The PDK used here is IHP SG13G2 with a modified .lib file: the timing, capacitance and power values were changed, while the .lef, .gds and wire RC files are unchanged. All results below are for the modified .lib, and differ from what the original PDK gives.

### src/rtl/drive_pwm_pkg.sv
// drive_pwm_pkg: drive-code encodings and the code-to-duty mapping shared by
// the drive_pwm top level and its pwm_channel instances.
package drive_pwm_pkg;

  localparam logic [1:0] DRV_OFF  = 2'd0;
  localparam logic [1:0] DRV_LOW  = 2'd1;
  localparam logic [1:0] DRV_HIGH = 2'd2;
  localparam logic [1:0] DRV_RSVD = 2'd3;

  // Reserved code is deliberately treated as a stop.
  function automatic int unsigned drive_target(input logic [1:0]  code,
                                               input int unsigned duty_low,
                                               input int unsigned duty_high);
    int unsigned target;
    case (code)
      DRV_LOW:            target = duty_low;
      DRV_HIGH:           target = duty_high;
      DRV_OFF, DRV_RSVD:  target = 0;
      default:            target = 0;
    endcase
    return target;
  endfunction

endpackage

### src/rtl/pwm_channel.sv
// pwm_channel: one motor channel. Latches the drive code on the wrap strobe,
// slews the duty register toward the new target, and registers the compare
// output against the shared period counter.
// Build option: DRIVE_PWM_RAMP_EN enables slew limiting; when undefined the
// duty jumps straight to the target on every wrap.
module pwm_channel
  import drive_pwm_pkg::*;
#(
  parameter int unsigned PERIOD    = 100000,
  parameter int unsigned DUTY_LOW  = 60000,
  parameter int unsigned DUTY_HIGH = 90000,
  parameter int unsigned RAMP_STEP = 5000,
  parameter int unsigned CW        = 17
) (
  input  logic          i_clk,
  input  logic          i_rst,
  input  logic          i_wrap,
  input  logic [1:0]    i_drive,
  input  logic [CW-1:0] i_cnt,
  output logic          o_pwm,
  output logic          o_at_target
);

  localparam int unsigned DW = $clog2(PERIOD + 1);

  logic [DW-1:0] r_target;
  logic [DW-1:0] r_duty;
  logic [DW-1:0] w_code_target;
  logic [DW-1:0] w_duty_next;
  logic          r_pwm;

  assign w_code_target = DW'(drive_target(i_drive, DUTY_LOW, DUTY_HIGH));

`ifdef DRIVE_PWM_RAMP_EN
  // Next duty: stops are immediate, otherwise move at most RAMP_STEP toward target.
  // Differences are formed only in the direction that cannot underflow.
  always_comb begin
    w_duty_next = r_duty;
    if (w_code_target == '0) begin
      w_duty_next = '0;
    end else if (r_duty < w_code_target) begin
      if (32'(w_code_target - r_duty) > RAMP_STEP) begin
        w_duty_next = r_duty + DW'(RAMP_STEP);
      end else begin
        w_duty_next = w_code_target;
      end
    end else if (r_duty > w_code_target) begin
      if (32'(r_duty - w_code_target) > RAMP_STEP) begin
        w_duty_next = r_duty - DW'(RAMP_STEP);
      end else begin
        w_duty_next = w_code_target;
      end
    end
  end
`else
  logic w_unused_ramp_step;
  assign w_unused_ramp_step = ^RAMP_STEP;

  // Next duty: jump straight to the sampled target.
  always_comb begin
    w_duty_next = r_duty;
    w_duty_next = w_code_target;
  end
`endif

  // Target latch and duty register, updated only on the period wrap.
  always_ff @(posedge i_clk or posedge i_rst) begin
    if (i_rst) begin
      r_target <= '0;
      r_duty   <= '0;
    end else if (i_wrap) begin
      r_target <= w_code_target;
      r_duty   <= w_duty_next;
    end
  end

  // Registered compare; the async reset forces the enable low immediately.
  always_ff @(posedge i_clk or posedge i_rst) begin
    if (i_rst) begin
      r_pwm <= 1'b0;
    end else begin
      r_pwm <= (32'(i_cnt) < 32'(r_duty));
    end
  end

  assign o_pwm       = r_pwm;
  assign o_at_target = (r_duty == r_target);

endmodule

### src/rtl/drive_pwm.sv
// drive_pwm: turns movement-FSM drive codes into slew-limited PWM enables for
// two H-bridge channels sharing one free-running period counter.
// Build option: DRIVE_PWM_RAMP_EN (see pwm_channel) selects ramped duty updates.
module drive_pwm
  import drive_pwm_pkg::*;
#(
  parameter int unsigned PERIOD    = 100000,
  parameter int unsigned DUTY_LOW  = 60000,
  parameter int unsigned DUTY_HIGH = 90000,
  parameter int unsigned RAMP_STEP = 5000
) (
  input  logic       CLK,
  input  logic       RST,
  input  logic [1:0] DriveA,
  input  logic [1:0] DriveB,
  output logic       PWMA,
  output logic       PWMB,
  output logic       Settled
);

  localparam int unsigned CW = (PERIOD > 2) ? $clog2(PERIOD) : 1;

  logic [CW-1:0] r_cnt;
  logic          w_wrap;
  logic          w_at_target_a;
  logic          w_at_target_b;

  assign w_wrap = (r_cnt == CW'(PERIOD - 1));

  // Shared period counter, 0..PERIOD-1.
  always_ff @(posedge CLK or posedge RST) begin
    if (RST) begin
      r_cnt <= '0;
    end else if (w_wrap) begin
      r_cnt <= '0;
    end else begin
      r_cnt <= r_cnt + CW'(1);
    end
  end

  pwm_channel #(
    .PERIOD    (PERIOD),
    .DUTY_LOW  (DUTY_LOW),
    .DUTY_HIGH (DUTY_HIGH),
    .RAMP_STEP (RAMP_STEP),
    .CW        (CW)
  ) u_chan_a (
    .i_clk       (CLK),
    .i_rst       (RST),
    .i_wrap      (w_wrap),
    .i_drive     (DriveA),
    .i_cnt       (r_cnt),
    .o_pwm       (PWMA),
    .o_at_target (w_at_target_a)
  );

  pwm_channel #(
    .PERIOD    (PERIOD),
    .DUTY_LOW  (DUTY_LOW),
    .DUTY_HIGH (DUTY_HIGH),
    .RAMP_STEP (RAMP_STEP),
    .CW        (CW)
  ) u_chan_b (
    .i_clk       (CLK),
    .i_rst       (RST),
    .i_wrap      (w_wrap),
    .i_drive     (DriveB),
    .i_cnt       (r_cnt),
    .o_pwm       (PWMB),
    .o_at_target (w_at_target_b)
  );

  assign Settled = w_at_target_a & w_at_target_b;

endmodule

### config.mk
export PLATFORM = ihp-sg13g2
export DESIGN_NAME = drive_pwm
export DESIGN_NICKNAME = d
export VERILOG_FILES = /design/src/rtl/drive_pwm_pkg.sv /design/src/rtl/pwm_channel.sv /design/src/rtl/drive_pwm.sv
export SDC_FILE = /design/constraint.sdc
export NUM_CORES = 1
export LEC_CHECK = 0
export ABC_CLOCK_PERIOD_IN_PS = 1350
export BUFFER_PORTS_ARGS = -buffer_cell sg13g2_buf_1
export CAP_MARGIN = 20
export CORE_MARGIN = 20
export CORE_UTILIZATION = 54
export CTS_CLUSTER_SIZE = 8
export DETAILED_ROUTE_END_ITERATION = 7
export GPL_TIMING_DRIVEN = 0
export LIB_FILES = /design/modified/sg13g2_stdcell_typ_1p20V_25C.lib
export PLACE_DENSITY_LB_ADDON = 0.12
export SLEW_MARGIN = 20
export SYNTH_ARGS = -nofsm -noshare
export SYNTH_HDL_FRONTEND = slang
export SYNTH_SLANG_ARGS = --single-unit
### constraint.sdc
create_clock -name CLK -period 1.35 [get_ports CLK]
set_input_delay 0.135 -clock CLK [delete_from_list [all_inputs] [get_ports CLK]]
set_output_delay 0.135 -clock CLK [all_outputs]
set_load 0.02 [all_outputs]
### ihp-sg13g2_excerpts/config.mk
# Excerpt of ihp-sg13g2/config.mk
# The design's config.mk overrides what is set with ?=.
export DONT_USE_CELLS += \
sg13g2_lgcp_1 \
sg13g2_sighold \
sg13g2_slgcp_1 \
sg13g2_dfrbp_2
export MIN_ROUTING_LAYER    ?= Metal2
export MAX_ROUTING_LAYER    ?= Metal5
### ihp-sg13g2_excerpts/tech.lef
# Excerpt of ihp-sg13g2/lef/sg13g2_tech.lef
LAYER Metal2
  TYPE ROUTING ;
  DIRECTION VERTICAL ;
  PITCH 0.48 ;
  WIDTH 0.20 ;
END Metal2
LAYER Metal3
  TYPE ROUTING ;
  DIRECTION HORIZONTAL ;
  PITCH 0.42 ;
  WIDTH 0.20 ;
END Metal3
LAYER Metal4
  TYPE ROUTING ;
  DIRECTION VERTICAL ;
  PITCH 0.48 ;
  WIDTH 0.20 ;
END Metal4
LAYER Metal5
  TYPE ROUTING ;
  DIRECTION HORIZONTAL ;
  PITCH 0.42 ;
  WIDTH 0.20 ;
END Metal5
# Excerpt of ihp-sg13g2/lef/sg13g2_stdcell.lef
SITE CoreSite
  CLASS CORE ;
  SIZE 0.48 BY 3.78 ;
END CoreSite
### ihp-sg13g2_excerpts/setRC.tcl
# Excerpt of ihp-sg13g2/setRC.tcl
# Resistance in kohm and capacitance in pF, per um of wire. Final timing uses extracted values instead.
set_layer_rc -layer Metal2 -resistance 2.53519E-03 -capacitance 1.69121E-04
set_layer_rc -layer Metal3 -resistance 1.54329E-03 -capacitance 1.82832E-04
set_layer_rc -layer Metal4 -resistance 6.31424E-04 -capacitance 1.66454E-04
set_layer_rc -layer Metal5 -resistance 6.84051E-04 -capacitance 8.57431E-05
set_wire_rc -signal -resistance 2.07259E-03 -capacitance 1.73072E-04
set_wire_rc -clock -resistance 2.48603E-03 -capacitance 1.44812E-04
### ihp-sg13g2_excerpts/modified/cells.lib
/* Modified .lib (not the original IHP SG13G2 values) */
/* Excerpt of the modified library that the flow read. It holds, for a selection of cell families,
   the type with the most total area after synthesis of the first run. It also covers part of the
   worst setup path after synthesis of the first run. Some of that path's arcs have their delay
   table, with only the index points near the path's slews and loads. Further tables are examples,
   with their first few index points only. Everything else is left out. */
/* /design/modified/sg13g2_stdcell_typ_1p20V_25C.lib (modified) */
library (sg13g2_stdcell_typ_1p20V_25C) {
  delay_model : table_lookup;
  capacitive_load_unit (1,pf);
  leakage_power_unit : "1pW";
  time_unit : "1ns";
  voltage_unit : "1V";
  input_threshold_pct_fall : 50;
  input_threshold_pct_rise : 50;
  nom_voltage : 1.2;
  output_threshold_pct_fall : 50;
  output_threshold_pct_rise : 50;
  slew_lower_threshold_pct_fall : 20;
  slew_lower_threshold_pct_rise : 20;
  slew_upper_threshold_pct_fall : 80;
  slew_upper_threshold_pct_rise : 80;
  power_lut_template (POWER_7x7ds1) {
    variable_1 : input_transition_time;
    variable_2 : total_output_net_capacitance;
  }
  lu_table_template (TIMING_DELAY_7x7ds1) {
    variable_1 : input_net_transition;
    variable_2 : total_output_net_capacitance;
  }
  power_lut_template (passive_POWER_7x1ds1) {
    variable_1 : input_transition_time;
  }
  cell (sg13g2_a21oi_1) {
    area : 9.072;
    cell_leakage_power : 209.493;
    pin (Y) {
      direction : "output";
      function : "!((A1*A2)+B1)";
      timing () {
        related_pin : "A1";
        timing_sense : negative_unate;
        timing_type : combinational;
        cell_rise (TIMING_DELAY_7x7ds1) {
          index_1 ("0.0186, 0.0966");
          index_2 ("0.001, 0.0234");
          values ( \
            "0.0755254, 0.287712", \
            "0.116963, 0.339971" \
          );
        }
      }
    }
    pin (A1) {
      direction : "input";
      capacitance : 0.00313448;
      rise_capacitance : 0.00310536;
      fall_capacitance : 0.0031636;
    }
    pin (A2) {
      direction : "input";
      capacitance : 0.00317147;
      rise_capacitance : 0.00321965;
      fall_capacitance : 0.00312329;
    }
    pin (B1) {
      direction : "input";
      capacitance : 0.00299342;
      rise_capacitance : 0.00306675;
      fall_capacitance : 0.0029201;
    }
  }
  cell (sg13g2_and2_1) {
    area : 9.072;
    cell_leakage_power : 200.911;
    pin (X) {
      direction : "output";
      function : "(A*B)";
      timing () {
        related_pin : "A";
        timing_sense : positive_unate;
        timing_type : combinational;
        cell_rise (TIMING_DELAY_7x7ds1) {
          index_1 ("0.0186, 0.0966");
          index_2 ("0.001, 0.0234, 0.039");
          values ( \
            "0.0649715, 0.13238, 0.175209", \
            "0.0965175, 0.16488, 0.207635" \
          );
        }
      }
    }
    pin (A) {
      direction : "input";
      capacitance : 0.00274596;
      rise_capacitance : 0.00274792;
      fall_capacitance : 0.002744;
    }
    pin (B) {
      direction : "input";
      capacitance : 0.00273901;
      rise_capacitance : 0.00279666;
      fall_capacitance : 0.00268136;
    }
  }
  cell (sg13g2_buf_2) {
    area : 9.072;
    cell_leakage_power : 399.399;
    pin (X) {
      direction : "output";
      function : "A";
    }
    pin (A) {
      direction : "input";
      capacitance : 0.00209541;
      rise_capacitance : 0.0021304;
      fall_capacitance : 0.00206042;
    }
  }
  cell (sg13g2_buf_4) {
    area : 14.5152;
    pin (X) {
      direction : "output";
      function : "A";
      timing () {
        related_pin : "A";
        timing_sense : positive_unate;
        timing_type : combinational;
        cell_fall (TIMING_DELAY_7x7ds1) {
          index_1 ("0.0186, 0.0966");
          index_2 ("0.001, 0.0936");
          values ( \
            "0.0793046, 0.16084", \
            "0.126803, 0.20962" \
          );
        }
      }
    }
    pin (A) {
      direction : "input";
      capacitance : 0.00296172;
      rise_capacitance : 0.00308736;
      fall_capacitance : 0.00283609;
    }
  }
  cell (sg13g2_dfrbpq_1) {
    area : 48.9888;
    cell_leakage_power : 704.512;
    pin (Q) {
      direction : "output";
      function : "IQ";
      timing () {
        related_pin : "CLK";
        timing_sense : non_unate;
        timing_type : rising_edge;
        cell_rise (TIMING_DELAY_7x7ds1) {
          index_1 ("0.0186, 0.0966, 0.174");
          index_2 ("0.001, 0.0234, 0.039");
          values ( \
            "0.142244, 0.201616, 0.241034", \
            "0.176434, 0.236329, 0.275852", \
            "0.199792, 0.259578, 0.299091" \
          );
        }
      }
    }
    pin (CLK) {
      direction : "input";
      capacitance : 0.00285277;
      rise_capacitance : 0.00305843;
      fall_capacitance : 0.00261283;
      internal_power () {
        rise_power (passive_POWER_7x1ds1) {
          index_1 ("0.0186, 0.0966");
          values ( \
            "0.0145818, 0.0140719" \
          );
        }
      }
    }
    pin (D) {
      direction : "input";
      capacitance : 0.00146221;
      rise_capacitance : 0.00145182;
      fall_capacitance : 0.00147261;
    }
    pin (RESET_B) {
      direction : "input";
      capacitance : 0.00523926;
      rise_capacitance : 0.00524949;
      fall_capacitance : 0.00523073;
    }
    ff (IQ,IQN) {
      clear : "RESET_B'";
      clocked_on : "CLK";
      next_state : "D";
    }
  }
  cell (sg13g2_inv_1) {
    area : 5.4432;
    cell_leakage_power : 94.5048;
    pin (Y) {
      direction : "output";
      function : "!(A)";
      timing () {
        related_pin : "A";
        timing_sense : negative_unate;
        timing_type : combinational;
        cell_rise (TIMING_DELAY_7x7ds1) {
          index_1 ("0.0186, 0.0966, 0.174");
          index_2 ("0.001, 0.0234, 0.039");
          values ( \
            "0.0207703, 0.0857459, 0.129418", \
            "0.0402317, 0.128653, 0.174065", \
            "0.0499539, 0.16264, 0.213349" \
          );
        }
      }
    }
    pin (A) {
      direction : "input";
      capacitance : 0.00295347;
      rise_capacitance : 0.00300678;
      fall_capacitance : 0.00290018;
    }
  }
  cell (sg13g2_mux2_2) {
    area : 19.9584;
    cell_leakage_power : 334.035;
    pin (X) {
      direction : "output";
      function : "(!S*A0)+(S*A1)";
      timing () {
        related_pin : "A0";
        timing_sense : positive_unate;
        timing_type : combinational;
        cell_rise (TIMING_DELAY_7x7ds1) {
          index_1 ("0.0186, 0.0966, 0.174");
          index_2 ("0.001, 0.0468");
          values ( \
            "0.0873111, 0.162729", \
            "0.123858, 0.19971", \
            "0.150409, 0.227854" \
          );
        }
      }
    }
    pin (A0) {
      direction : "input";
      capacitance : 0.00307701;
      rise_capacitance : 0.00312082;
      fall_capacitance : 0.00303319;
    }
    pin (A1) {
      direction : "input";
      capacitance : 0.00319155;
      rise_capacitance : 0.00323552;
      fall_capacitance : 0.00314758;
    }
    pin (S) {
      direction : "input";
      capacitance : 0.00559682;
      rise_capacitance : 0.00564835;
      fall_capacitance : 0.00554528;
    }
  }
  cell (sg13g2_nand3_1) {
    area : 9.072;
    cell_leakage_power : 180.473;
    pin (Y) {
      direction : "output";
      function : "!(A*B*C)";
      internal_power () {
        related_pin : "C";
        rise_power (POWER_7x7ds1) {
          index_1 ("0.0186, 0.0966, 0.174");
          index_2 ("0.001, 0.0234, 0.039");
          values ( \
            "0.00209553, 0.00210615, 0.00207085", \
            "0.00190636, 0.00201109, 0.00200592", \
            "0.00195972, 0.00196083, 0.00198915" \
          );
        }
      }
    }
    pin (A) {
      direction : "input";
      capacitance : 0.00224622;
      rise_capacitance : 0.00227428;
      fall_capacitance : 0.00221816;
    }
    pin (B) {
      direction : "input";
      capacitance : 0.0023474;
      rise_capacitance : 0.00242963;
      fall_capacitance : 0.00226517;
    }
    pin (C) {
      direction : "input";
      capacitance : 0.00232375;
      rise_capacitance : 0.0024182;
      fall_capacitance : 0.00222931;
    }
  }
  cell (sg13g2_nand4_1) {
    area : 10.8864;
    pin (Y) {
      direction : "output";
      function : "!(A*B*C*D)";
      timing () {
        related_pin : "B";
        timing_sense : negative_unate;
        timing_type : combinational;
        cell_fall (TIMING_DELAY_7x7ds1) {
          index_1 ("0.0186, 0.0966");
          index_2 ("0.001, 0.0234, 0.039");
          values ( \
            "0.0733599, 0.256674, 0.382678", \
            "0.100018, 0.289662, 0.416284" \
          );
        }
      }
    }
    pin (A) {
      direction : "input";
      capacitance : 0.0022394;
      rise_capacitance : 0.00226393;
      fall_capacitance : 0.00221487;
    }
    pin (B) {
      direction : "input";
      capacitance : 0.00234807;
      rise_capacitance : 0.00242344;
      fall_capacitance : 0.00227268;
    }
    pin (C) {
      direction : "input";
      capacitance : 0.00236267;
      rise_capacitance : 0.00244797;
      fall_capacitance : 0.00227738;
    }
    pin (D) {
      direction : "input";
      capacitance : 0.00233949;
      rise_capacitance : 0.00243459;
      fall_capacitance : 0.00224439;
    }
  }
  cell (sg13g2_nor2_1) {
    area : 7.2576;
    cell_leakage_power : 89.5574;
    pin (Y) {
      direction : "output";
      function : "!(A+B)";
      timing () {
        related_pin : "A";
        timing_sense : negative_unate;
        timing_type : combinational;
        cell_rise (TIMING_DELAY_7x7ds1) {
          index_1 ("0.0186, 0.0966, 0.174");
          index_2 ("0.001, 0.0234, 0.039");
          values ( \
            "0.0457232, 0.18848, 0.286339", \
            "0.0715156, 0.222404, 0.320592", \
            "0.0855301, 0.252004, 0.351444" \
          );
        }
      }
    }
    pin (A) {
      direction : "input";
      capacitance : 0.00258458;
      rise_capacitance : 0.00256035;
      fall_capacitance : 0.0026088;
    }
    pin (B) {
      direction : "input";
      capacitance : 0.0024812;
      rise_capacitance : 0.00254385;
      fall_capacitance : 0.00241854;
    }
  }
  cell (sg13g2_o21ai_1) {
    area : 9.072;
    cell_leakage_power : 178.562;
    pin (Y) {
      direction : "output";
      function : "!((A1+A2)*B1)";
      timing () {
        related_pin : "A1";
        timing_sense : negative_unate;
        timing_type : combinational;
        cell_rise (TIMING_DELAY_7x7ds1) {
          index_1 ("0.0186, 0.0966, 0.174");
          index_2 ("0.001, 0.0234, 0.039");
          values ( \
            "0.0969202, 0.324259, 0.479927", \
            "0.138255, 0.371246, 0.527324", \
            "0.165132, 0.411459, 0.568109" \
          );
        }
      }
    }
    pin (A1) {
      direction : "input";
      capacitance : 0.003911;
      rise_capacitance : 0.00401845;
      fall_capacitance : 0.00380355;
    }
    pin (A2) {
      direction : "input";
      capacitance : 0.0038751;
      rise_capacitance : 0.00409195;
      fall_capacitance : 0.00365825;
    }
    pin (B1) {
      direction : "input";
      capacitance : 0.00372317;
      rise_capacitance : 0.00382756;
      fall_capacitance : 0.00361878;
    }
  }
  cell (sg13g2_or2_1) {
    area : 9.072;
    pin (X) {
      direction : "output";
      function : "(A+B)";
      timing () {
        related_pin : "B";
        timing_sense : positive_unate;
        timing_type : combinational;
        cell_fall (TIMING_DELAY_7x7ds1) {
          index_1 ("0.0966, 0.174, 0.3294");
          index_2 ("0.001, 0.0234");
          values ( \
            "0.185224, 0.288285", \
            "0.220813, 0.326252", \
            "0.272728, 0.382907" \
          );
        }
      }
    }
    pin (A) {
      direction : "input";
      capacitance : 0.00209844;
      rise_capacitance : 0.00209041;
      fall_capacitance : 0.00210646;
    }
    pin (B) {
      direction : "input";
      capacitance : 0.00195255;
      rise_capacitance : 0.00199662;
      fall_capacitance : 0.00190848;
    }
  }
  cell (sg13g2_or3_1) {
    area : 12.7008;
    cell_leakage_power : 190.2;
    pin (X) {
      direction : "output";
      function : "(A+B+C)";
    }
    pin (A) {
      direction : "input";
      capacitance : 0.0022051;
      rise_capacitance : 0.00221409;
      fall_capacitance : 0.00219611;
    }
    pin (B) {
      direction : "input";
      capacitance : 0.00214849;
      rise_capacitance : 0.00217972;
      fall_capacitance : 0.00211725;
    }
    pin (C) {
      direction : "input";
      capacitance : 0.00204262;
      rise_capacitance : 0.00212448;
      fall_capacitance : 0.00196076;
    }
  }
  cell (sg13g2_tiehi) {
    area : 7.2576;
    cell_leakage_power : 121.939;
    pin (L_HI) {
      direction : "output";
      function : "1";
    }
  }
  cell (sg13g2_xnor2_1) {
    area : 14.5152;
    cell_leakage_power : 251.249;
    pin (Y) {
      direction : "output";
      function : "!(A^B)";
      timing () {
        related_pin : "A";
        timing_sense : non_unate;
        timing_type : combinational;
        cell_rise (TIMING_DELAY_7x7ds1) {
          index_1 ("0.0186, 0.0966, 0.174");
          index_2 ("0.001, 0.0234, 0.039");
          values ( \
            "0.084314, 0.288943, 0.428338", \
            "0.127004, 0.338804, 0.478762", \
            "0.153523, 0.381869, 0.523037" \
          );
        }
      }
      internal_power () {
        related_pin : "B";
        rise_power (POWER_7x7ds1) {
          index_1 ("0.0186, 0.0966");
          index_2 ("0.001, 0.0234");
          values ( \
            "0.0121706, 0.01212", \
            "0.0116547, 0.0118959" \
          );
        }
      }
    }
    pin (A) {
      direction : "input";
      capacitance : 0.00539692;
      rise_capacitance : 0.00542878;
      fall_capacitance : 0.00536506;
    }
    pin (B) {
      direction : "input";
      capacitance : 0.00488478;
      rise_capacitance : 0.00490523;
      fall_capacitance : 0.00486433;
    }
  }
}
The following results are with the modified .lib, not the original.
Yosys cells after proc, flatten, opt, wreduce, memory -nomap -nowiden

Cells that the tools add are included.

Input bits: 6
Flip-flop bits (word level): 53
Output and inout port bits: 3
Bits in writable memories: 0
Memories kept: 0
Bits in read-only memories: 0
Logic and storage cells: 22
Bits in latches: 0

Reductions and logical operators: 4
Shift-type cells: 0
Add/sub/neg operators: 1
$mul: 0
Eq/ne operators: 7
Bitwise operators: 0
Mux-type cells: 3
Divide/modulo/power cells: 0
$lt $le $gt $ge: 2

Operators with widths:

| cell                                                            | number |
|---|---|
| 17-bit one-hot mux with 3 select lines                          | 2 |
| 17-bit less-than comparator                                     | 2 |
| 17-bit by 1-bit adder with 17-bit output, second input constant | 1 |
| 17-bit == test, second input constant                           | 1 |
| 17-bit 2-to-1 mux                                               | 1 |
| 2-bit == test, second input constant                            | 4 |
| 2-bit by 1-bit == test with 1-bit output, second input constant | 2 |
| 2-bit zero test                                                 | 2 |
| 2-bit OR reduction                                              | 2 |

Longest topological paths before layout

Gate-level depths: netlist of the first run.

Word-level depth: 3
Gate-level depth with buffers: 7
Gate-level depth less buffers: 5

By module

A second synthesis of the first run with hierarchy kept.

Cells, all modules: 175
Area total of the unflattened synthesis: 2,665.3 um^2

Modules (own cells, without submodules):

| module      | sequential area each (um^2) | cells an instance | area an instance (um^2) | times used |
|---|---|---|---|---|
| drive_pwm   | 832.8                       | 73                | 1,427.9                 | 1 |
| pwm_channel | 196.0                       | 51                | 618.7                   | 2 |

Worst setup path after synthesis of the first run

Ideal clock, no wire load.

Kind: flip-flop to flip-flop
Start point: register r_cnt[0]
End point: register u_chan_a.r_target[15]
Path buffers: 2
Arrival time: 1,145 ps
Setup time: 123 ps
Data required time: 1,227 ps
Setup slack: 82 ps
Clock period less this slack: 1,268 ps
Cell stages (with the launch flop): 7
Cells stage by stage: dfrbpq_1 nand4_1 or2_1 buf_4 or3_1 buf_4 o21ai_1

Cells in the longest elaborated chain, start to end: 1

RTL lines:

| element                | line              | source |
|---|---|---|
| from (decl)            | drive_pwm.sv:23   | `logic [CW-1:0] r_cnt;` |
| from (signal assigned) | drive_pwm.sv:37   | `r_cnt <= r_cnt + CW'(1);` |
| 17-bit == test         | drive_pwm.sv:28   | `assign w_wrap = (r_cnt == CW'(PERIOD - 1));` |
| to (signal assigned)   | pwm_channel.sv:72 | `r_target <= w_code_target;` |
| to (decl)              | pwm_channel.sv:26 | `logic [DW-1:0] r_target;` |

No other way between the ends.
A chain may end at the register's enable or synchronous reset.

Worst setup path in the final report of the first run

Start point: register r_cnt[0]
End point: register r_cnt[16]

Cells in the longest elaborated chain, start to end: 2
Elaborated cells on any way between the ends: 3
Those cells by class: add/sub: 1; eq/ne: 1; mux: 1

RTL lines:

| element                                                                           | line                             | source |
|---|---|---|
| 17-bit by 1-bit adder with 17-bit output / 17-bit == test (equally long branches) | drive_pwm.sv:37, drive_pwm.sv:28 |  |
| 17-bit 2-to-1 mux *                                                               | drive_pwm.sv:34                  | `end else if (w_wrap) begin` |

Every way passes the cells marked *; elsewhere a longest branch is shown, timed or not.

The excerpt's cells in the synthesized netlist of the first run

Cells by type:

| cell                          | number | area of all instances (um^2) |
|---|---|---|
| dfrbpq_1                      | 25     | 1,224.7 |
| xnor2_1                       | 9      | 130.6 |
| nand3_1                       | 11     | 99.8 |
| o21ai_1                       | 11     | 99.8 |
| a21oi_1                       | 9      | 81.6 |
| nor2_1                        | 11     | 79.8 |
| nand4_1                       | 7      | 76.2 |
| inv_1                         | 10     | 54.4 |
| and2_1                        | 5      | 45.4 |
| buf_2                         | 5      | 45.4 |
| mux2_2                        | 2      | 39.9 |
| buf_4                         | 2      | 29.0 |
| or3_1                         | 2      | 25.4 |
| or2_1                         | 1      | 9.1 |
| tiehi                         | 1      | 7.3 |
| types not in the excerpt (14) | 52     | 533.4 |
| total                         | 163    | 2,581.8 |

Worst setup path after synthesis of the first run, arc by arc

Ideal clock, no wire load.

Kind: flip-flop to flip-flop
Launch clock arrival: 0.0000 ns

Arcs:

| cell     | arc      | transitions  | input slew (ns) | fanout | load capacitance (pF) | cell delay (ns) |
|---|---|---|---|---|---|---|
| dfrbpq_1 | CLK to Q | rise to rise | 0.0000          | 5      | 0.0153                | 0.1719 |
| nand4_1  | B to Y   | rise to fall | 0.0655          | 4      | 0.0119                | 0.1805 |
| or2_1    | B to X   | fall to fall | 0.1724          | 1      | 0.0028                | 0.2287 |
| buf_4    | A to X   | fall to fall | 0.0501          | 4      | 0.0144                | 0.1104 |
| or3_1    | A to X   | fall to fall | 0.0345          | 1      | 0.0028                | 0.2271 |
| buf_4    | A to X   | fall to fall | 0.0546          | 6      | 0.0166                | 0.1150 |
| o21ai_1  | A1 to Y  | fall to rise | 0.0367          | 1      | 0.0014                | 0.1111 |

Arrival time: 1.1447 ns
Data required time: 1.2265 ns
Setup slack: 0.0819 ns

The following results are with the modified .lib, not the original.
==> flow_summary.yaml, run 1 <==
timing:
  fin_setup_tns_ps: 0
  rsz0062_at_grt: "yes"
  slew_headroom_pct: 84.7
  hold_viol_final: 0
  fin_skew_ps: 8.57
  clock.fmax_ghz: 0.758
  setup_viol: 0
  drv_slew: 0
  fanout_violations: 0
  min_period_over_period_pct: 97.7
  fin_crit_ps: 1320
  worst_pin_slew_ps: 383
critical_path:
  startpoint: "r_cnt[0]"
  critPathCaptureType: "register"
  path_class: "register to register"
  reg2reg_setup_slack_ps: 30
  cp.arrival_ps: 1460
  start_kind: "register"
  required_ps: 1500
  critPathMaxFanout: 4
  r2r_start: "r_cnt[0]"
global_route:
  grtUsageTotal_pct: 5.27
  grt_max_degree: 9
  grt_pass1_wl_mm: 7.12
  grt_overflow: 0
  antenna_found_initial: 0
  grt_pass1_vias: 1234
run:
  maxCapViolations: 0
yosys:
  yosys-top-cells-count: "25 x dfrbpq_1, 11 x nand2_1, 11 x nand3_1, 11 x nor2_1, 11 x o21ai_1"
  yosys_warnings: 1
  syn-num-nets: 169
  yosysSeqAreaShare_pct: 47.4
  synthDistinctLibCells: 29
  syn_inst: 163
  ys_ff_latch: 25
  synth_area_leaders: "dfrbpq_1 47%, xnor2_1 5.1%, nand3_1 3.9%, o21ai_1 3.9%, a21oi_1 3.2%"
  synth_ff_type: "dfrbpq_1"
  synth_top_area_share_pct: 47.4
  syn_avg_cell_area_um2: 15.8
  syn-cell-area_mm2: 0.00258
  yosysMostFrequentCell: "dfrbpq_1"
  synth_top_area_cell: "dfrbpq_1"
drt:
  routed.top_layer: "Metal4"
  final_antenna_net_count: 0
  wl_metal3_mm: 1.95
  drt_first_pass_iters: 4
  viasPerCell: 6.65
  vias: 1311
  wl_mm: 4.56
  drc: 0
  drt_iter0_drc: 131
  wl_metal2_mm: 2.27
  routedWlPerCell_um: 23.1
  wl_metal4_um: 334
clocking:
  cts_tree: "built"
  clk_pin_slew_ps: 100
  insertion_delay_ps: 270
  cts_root_buf: "buf_2"
  htreeDepth: 2
  cts_sinks: 25
  numCtsBuffers: 5
  clk_path_buf_depth: 2
finish:
  antennaDiodeCount: 0
  fill_cells: 214
  drive_above_1_share_pct: 16.2
  area_delta_synth_final_pct: 16.2
  utilization_pct: 68.0
  final_nets: 202
  final_cells: 197
pwr:
  ir_drop_uv: 4040
  p_leak_nw: 210
  power-per-cell-area_mw_per_mm2: 520
place:
  port_buffers: 7
  dp_hpwl_mm: 3.12
  dp.cells: 180
  globalplace.congestion: 0.486
floorplan:
  die_h_um: 109
  dieArea_mm2: 0.0119
  rows: 17
  ios: 9
  core_mm2: 0.00441
  tap_cells: 0
  die_w_um: 109
  initial_core_util_pct: 58.5
hold_path:
  min_path_type: "input port to register"
  hold_start: "DriveB[0]"
outcome:
  status: "finished clean"
## area by class of cell
type	instances	area, um2	area share (%)
Timing Repair Buffer	32	336	11.2
Sequential cell	25	1240	41.2
Buffer	4	52.6	1.75
Inverter	10	54.4	1.81
Multi-Input combinational cell	117	1220	40.8
Clock buffer	8	88.9	2.96
Tie cell	1	7.26	0.242
## cell families after synthesis
| kind of cell | Yosys count | share of synthesized area, % |
|---|---|---|
| multiplexers | 2 | 1.55 |
| AND/OR/NAND/NOR | 73 | 25.9 |
| XOR/XNOR | 14 | 7.87 |
| AO/OA/AOI/OAI | 28 | 11.2 |
| buffers and inverters | 20 | 5.83 |
| other | 1 | 0.281 |
| flip-flops | 25 | 47.4 |
## layer usage
metal   up-vias  track usage (%)
Metal3       72             8.36
Metal4        0            0.160
Metal1      646                -
Metal5        -                0
Metal2      593             13.2
## placed cells by master, fill, tap and decap left out, drive strengths merged, types with 7 or more instances in the layout
cell type  synthesis  layout
dfrbpq            25      25
nor2b              8       8
nor2              11      11
o21ai             11      11
nand2b             7       7
nand2             11      11
inv               10      10
buf               10      44
nand3             11      11
a21oi              9       9
nand4              7       7
xnor2              9       9
## worst max-delay path, cell delays in order, from the launching register on
cell and delay (ps):
dfrbpq_2 200, nand4_1 180, buf_1 180, nor4_2 270
nand4_1 210, o21ai_1 160
## metrics by stage
step           hold slack [ps]  total power [W]  setup WS [ps]  area (um2)
2_1_floorplan              241          0.00130           81.9        2580
4_1_cts                   91.9          0.00156           2.38        2890
3_5_place_dp               262          0.00131           -196        2710
6_report                   103          0.00156           31.6        3000
5_1_grt                   83.8          0.00159          -81.2        3000
3_3_place_gp               259          0.00130          -89.2        2630
## registers in the layout, summed over array words and instances (netlist names)
| register | cells |
|---|---|
| r_cnt | 17 |
| u_chan_a.o_pwm | 1 |
| u_chan_a.r_target | 3 |
| u_chan_b.o_pwm | 1 |
| u_chan_b.r_duty | 3 |
## report_power, final
group | internal, W | switching (W)
clock | 0.000129 | 0.000156
combinational | 0.00000780 | 0.0000152
sequential | 0.00125 | 0
total | 0.00139 | 0.000171
## final timing paths
check                                 endpoint  cells after the start
setup / recovery                     r_cnt[16]                      5
min in group asynchronous       u_chan_b.o_pwm                      3
max in group asynchronous             r_cnt[7]                      4
hold reg to reg                       r_cnt[2]                      1
setup reg to reg                     r_cnt[16]                      5
hold / removal             u_chan_b.r_duty[15]                      3
## timing repair
action | in CTS | in global routing
pin swaps | 7 | 14
gates resized for setup | 11 | 19
hold buffers | 0 | 0
setup buffers | 6 | 9
endpoints found under the setup margin | 15 | 15
Power figures use the tool's default switching activity.
==> run 2, diff against run 1 <==
--- a/config.mk
+++ b/config.mk
@@ -6,12 +6,12 @@
 export NUM_CORES = 1
 export LEC_CHECK = 0
 export ABC_CLOCK_PERIOD_IN_PS = 1350
-export BUFFER_PORTS_ARGS = -buffer_cell sg13g2_buf_1
 export CAP_MARGIN = 20
 export CORE_MARGIN = 20
-export CORE_UTILIZATION = 54
+export CORE_UTILIZATION = 25
 export CTS_CLUSTER_SIZE = 8
 export DETAILED_ROUTE_END_ITERATION = 7
+export DONT_BUFFER_PORTS = 1
 export GPL_TIMING_DRIVEN = 0
 export LIB_FILES = /design/modified/sg13g2_stdcell_typ_1p20V_25C.lib
 export PLACE_DENSITY_LB_ADDON = 0.12
The following results are with the modified .lib, not the original.
==> flow_summary.yaml, run 2 (synthesized netlist as in run 1, its figures left out) <==
critical_path:
  reg2regPathDepth: 6
  r2r_start: "r_cnt[14]"
  r2r_end: "u_chan_b.o_pwm"
  cp_cell_sequence: "buf_8, buf_16, or3_1, a221oi_1, a221oi_1, o21ai_1"
  critPathMaxFanout: 8
  worst-path-stages: 6
  cp.arrival_ps: 1450
  reg2reg_setup_slack_ps: 20
  crit_family: "compound AO/OA/AOI/OAI gates"
  critPathCaptureType: "register"
  required_ps: 1480
  start_kind: "register"
  critPathMaxStageDelay_ps: 260
  path_class: "register to register"
  worst-path-buf-inv: 2
  cp_slowest_cell: "a221oi_1"
  cp_common_cell: "a221oi_1"
global_route:
  gr-usage-metal3_pct: 6.14
  grt_use_metal4_pct: 0.166
  grt_pass1_wl_mm: 7.89
  grt-busiest-layer: "Metal2"
  antenna_found_initial: 0
  use_metal2_pct: 8.28
  grt_max_degree: 9
  grt_overflow: 0
  grt_pass1_vias: 1259
  grtUsageTotal_pct: 3.58
floorplan:
  die_h_um: 142
  initial_core_util_pct: 25.9
  ios: 9
  die_w_um: 142
  core_mm2: 0.00995
  tap_cells: 0
  rows: 26
  dieArea_mm2: 0.0201
drt:
  drt_iter0_drc: 57
  vias: 1263
  final_antenna_net_count: 0
  routedWlPerCell_um: 25.2
  wl_mm: 5.06
  viasPerCell: 6.28
  drt_first_pass_iters: 4
  drc: 0
clocking:
  htreeDepth: 2
  cts_sinks: 25
  clk_path_buf_depth: 2
  clk_pin_slew_ps: 70
  insertion_delay_ps: 250
  numCtsBuffers: 5
  cts_root_buf: "buf_4"
  cts.hold.buffers_added: 0
  cts_tree: "built"
run:
  maxCapViolations: 0
hold_path:
  hold-path-endpoint: "u_chan_b.r_duty[15]"
  hold_start: "DriveB[0]"
  min_path_type: "input port to register"
  holdPathStages: 2
finish:
  regMostFlops: "r_cnt"
  utilization_pct: 32.0
  fill_cells: 688
  drive_above_1_share_pct: 22.4
  antennaDiodeCount: 0
  largest_reg_flops: 17
  area_delta_synth_final_pct: 23.3
  final_common_cell: "buf_1"
  reg.largest.list: "r_cnt (17), u_chan_a.r_target (3), u_chan_b.r_duty (3)"
  layout_common_cells: "25 x buf_1, 19 x dfrbpq_1, 11 x nand3_1, 11 x o21ai_1"
  final_nets: 206
  final_cells: 201
timing:
  fin_crit_ps: 1330
  fin_skew_ps: 4.91
  hold_viol_final: 0
  worst_pin_slew_ps: 321
  setup_viol: 0
  rsz0062_at_grt: "yes"
  slew_headroom_pct: 87.2
  drv_slew: 0
  min_period_over_period_pct: 98.4
  clock.fmax_ghz: 0.753
  fanout_violations: 0
outcome:
  status: "finished clean"
place:
  globalplace.congestion: 0.467
  port_buffers: 0
  dp_hpwl_mm: 3.64
  dp.cells: 173
pwr:
  ir_drop_uv: 3970
  p_leak_nw: 896
  power-per-cell-area_mw_per_mm2: 515
[run 2: layout make-up]
| cell class | instances | area, um2 | share of cell area [%] |
|---|---|---|---|
| multi-input cells | 117 | 1280 | 40.2 |
| flip-flops and latches | 25 | 1240 | 38.8 |
| repair buffers | 31 | 354 | 11.1 |
| plain buffers | 9 | 136 | 4.28 |
| clock buffers | 8 | 116 | 3.65 |
| inverters | 10 | 54.4 | 1.71 |
| tie cells | 1 | 7.26 | 0.228 |
[run 2: routing by layer]
metal   share of wire, %  wire, um  up-vias
Metal1                 -         -      652
Metal2                51      2570      583
Metal3                47      2370       28
Metal4               2.4       122        0
Metal5                 0         0        -
[run 2: how the worst max path moves through the flow]
stage | startpoint | to | slack (ps)
2_1_floorplan | r_cnt[0] | u_chan_a.r_target[15] | 80
3_3_place_gp | r_cnt[0] | u_chan_a.r_target[12] | -170
3_5_place_dp | r_cnt[11] | r_cnt[16] | -270
4_1_cts | r_cnt[2] | r_cnt[15] | -1
5_1_grt | r_cnt[14] | u_chan_b.o_pwm | -120
6_report | r_cnt[14] | u_chan_b.o_pwm | 20
[run 2: what timing repair did]
action | 4_1_cts | 5_1_grt
setup endpoints to repair | 15 | 13
hold endpoints to repair | 0 | 0
resized for setup | 22 | 22
pin swaps | 10 | 14
setup buffers | 9 | 12
[run 2: where the power goes]
part / switching, W / total (W) / internal (W)
combinational: 0.0000147 / 0.0000208 / 0.00000606
sequential: 0 / 0.00126 / 0.00126
clock: 0.000171 / 0.000354 / 0.000181
[run 2: worst reg2reg max path: cells and delay by family (launching register included)]
family | cells | stage delay [ps]
AO/OA/AOI/OAI | 3 | 590
AND/OR/NAND/NOR | 1 | 210
flip-flops | 1 | 190
buffers and inverters | 2 | 200
[run 2: stage by stage]
step           setup TNS, ps  hold WS (ps)  instance area (um2)  worst slack (ps)  total power (W)
3_3_place_gp           -1140           258                 2580              -172          0.00130
2_1_floorplan              0           241                 2580              81.9          0.00130
3_5_place_dp           -2450           261                 2650              -267          0.00131
6_report                   0          29.6                 3180              22.0          0.00164
5_1_grt                 -838          27.2                 3180              -120          0.00168
4_1_cts                -1.18          15.9                 2950             -1.18          0.00166
==> run 3, diff against run 2 <==
--- a/config.mk
+++ b/config.mk
@@ -15,6 +15,7 @@
 export GPL_TIMING_DRIVEN = 0
 export LIB_FILES = /design/modified/sg13g2_stdcell_typ_1p20V_25C.lib
 export PLACE_DENSITY_LB_ADDON = 0.12
+export SETUP_SLACK_MARGIN = 0.15
 export SLEW_MARGIN = 20
 export SYNTH_ARGS = -nofsm -noshare
 export SYNTH_HDL_FRONTEND = slang
The following results are with the modified .lib, not the original.
==> flow_summary.yaml, run 3 (synthesized netlist as in run 1, its figures left out) <==
critical_path:
  critPathMaxFanout: 5
  crit_family: "compound AO/OA/AOI/OAI gates"
  start_kind: "register"
  path_class: "register to register"
  worst-path-stages: 6
  r2r_start: "r_cnt[14]"
  critPathCaptureType: "register"
  worst-path-buf-inv: 2
  critPathMaxStageDelay_ps: 270
  r2r_end: "u_chan_b.o_pwm"
  cp_slowest_cell: "a221oi_1"
  cp_cell_sequence: "buf_8, buf_16, or3_1, a221oi_1, a221oi_1, o21ai_1"
  required_ps: 1490
  reg2regPathDepth: 6
  cp.arrival_ps: 1440
  cp_common_cell: "a221oi_1"
  crit_path_end: "u_chan_b.o_pwm"
  reg2reg_setup_slack_ps: 50
  startpoint: "r_cnt[14]"
pwr:
  ir_drop_uv: 3870
  power-per-cell-area_mw_per_mm2: 486
  p_leak_nw: 895
  total_power_w: 0.00164
timing:
  fanout_violations: 0
  worst_pin_slew_ps: 313
  rsz0062_at_grt: "yes"
  drv_slew: 0
  clock.fmax_ghz: 0.769
  fin_skew_ps: 12.3
  setup_viol: 0
  min_period_over_period_pct: 96.4
  fin_crit_ps: 1300
  slew_headroom_pct: 87.5
  hold_viol_final: 0
  fin_ws_ps: 49.1
clocking:
  cts_sinks: 25
  cts_tree: "built"
  numCtsBuffers: 5
  clk_path_buf_depth: 2
  insertion_delay_ps: 260
  htreeDepth: 2
  cts_root_buf: "buf_4"
  clk_pin_slew_ps: 70
finish:
  layout_common_cells: "33 x buf_1, 19 x dfrbpq_1"
  largest_reg_flops: 17
  area_delta_synth_final_pct: 30.8
  final_nets: 218
  final_common_cell: "buf_1"
  design_area_mm2: 0.00338
  regMostFlops: "r_cnt"
  drive_above_1_share_pct: 23.5
  fill_cells: 652
  reg.largest.list: "r_cnt (17), u_chan_a.r_target (3), u_chan_b.r_duty (3)"
  antennaDiodeCount: 0
global_route:
  antenna_found_initial: 0
  grt-busiest-layer: "Metal2"
  gr-usage-metal3_pct: 5.94
  grt_pass1_wl_mm: 8.02
  grt_overflow: 0
  grt_use_metal4_pct: 0
  grtUsageTotal_pct: 3.64
  grt_max_degree: 9
  grt_pass1_vias: 1314
  use_metal2_pct: 8.99
drt:
  vias: 1281
  drt_iter0_drc: 61
  drc: 0
  routedWlPerCell_um: 23.6
  final_antenna_net_count: 0
  wl_mm: 5.03
  viasPerCell: 6.01
  drt_first_pass_iters: 4
floorplan:
  dieArea_mm2: 0.0201
  die_h_um: 142
  initial_core_util_pct: 25.9
  die_w_um: 142
  tap_cells: 0
  core_mm2: 0.00995
  ios: 9
  rows: 26
outcome:
  status: "finished clean"
hold_path:
  min_path_type: "input port to register"
place:
  pre_cts_slack_ps: -331
  post_dp_cell_area_mm2: 0.00267
  dp_hpwl_mm: 3.60
  globalplace.congestion: 0.470
  port_buffers: 0
run:
  maxCapViolations: 0
==> run 3: cell count changes in the layout (fill, tap and decap cells not counted), sizes merged <==
cell | before | now
buf | 48 | 60
==> run 3: stage by stage <==
| stage | util (%) | cells | setup TNS (ps) | hold slack, ps |
|---|---|---|---|---|
| final | 33.9 | 213 | 0 | 17.2 |
| after global routing | 33.9 | 213 | -105 | 17.1 |
| after CTS | 32.6 | 204 | 0 | 12.5 |
| after detailed placement | 26.8 | 174 | -3200 | 259 |
| after global placement | 26.0 | 163 | -1280 | 257 |
| after floorplan | - | 163 | 0 | 240 |
==> run 3: worst min path at each step <==
stage | from | to | slack [ps] | cells after the start
2_1_floorplan | r_cnt[0] | r_cnt[0] | 240 | 1
3_3_place_gp | r_cnt[0] | r_cnt[0] | 260 | 1
3_5_place_dp | r_cnt[0] | r_cnt[0] | 260 | 1
4_1_cts | DriveB[0] | u_chan_b.r_duty[15] | 10 | 2
5_1_grt | DriveB[0] | u_chan_b.r_duty[15] | 20 | 2
6_report | DriveB[0] | u_chan_b.r_duty[15] | 20 | 2
==> run 3: layout make-up <==
cell class / count / area [um2] / area share (%)
inverter: 10 / 54.4 / 1.61
clock buffer: 8 / 116 / 3.44
sequential: 25 / 1240 / 36.6
buffer: 10 / 171 / 5.05
tie: 1 / 7.26 / 0.215
multi-input combinational: 117 / 1280 / 37.9
timing repair buffer: 42 / 512 / 15.2
==> run 3: what timing repair did <==
action | 4_1_cts | 5_1_grt
endpoints found under the hold margin | 0 | 0
resized for setup | 44 | 9
setup buffers | 22 | 9
pin swaps | 25 | 9
hold buffers | 0 | 0
cloned | 0 | 0
endpoints found under the setup margin | 19 | 18
==> run 3: power by group <==
group	switching [W]	internal, W
registers	0	0.00126
clock network	0.000173	0.000181
logic	0.0000152	0.00000642
==> run 3: routing by layer <==
layer	vias to the layer above	wire length, um
Metal1	678	-
Metal2	564	2730
Metal3	35	2150
Metal4	4	117
Metal5	-	26
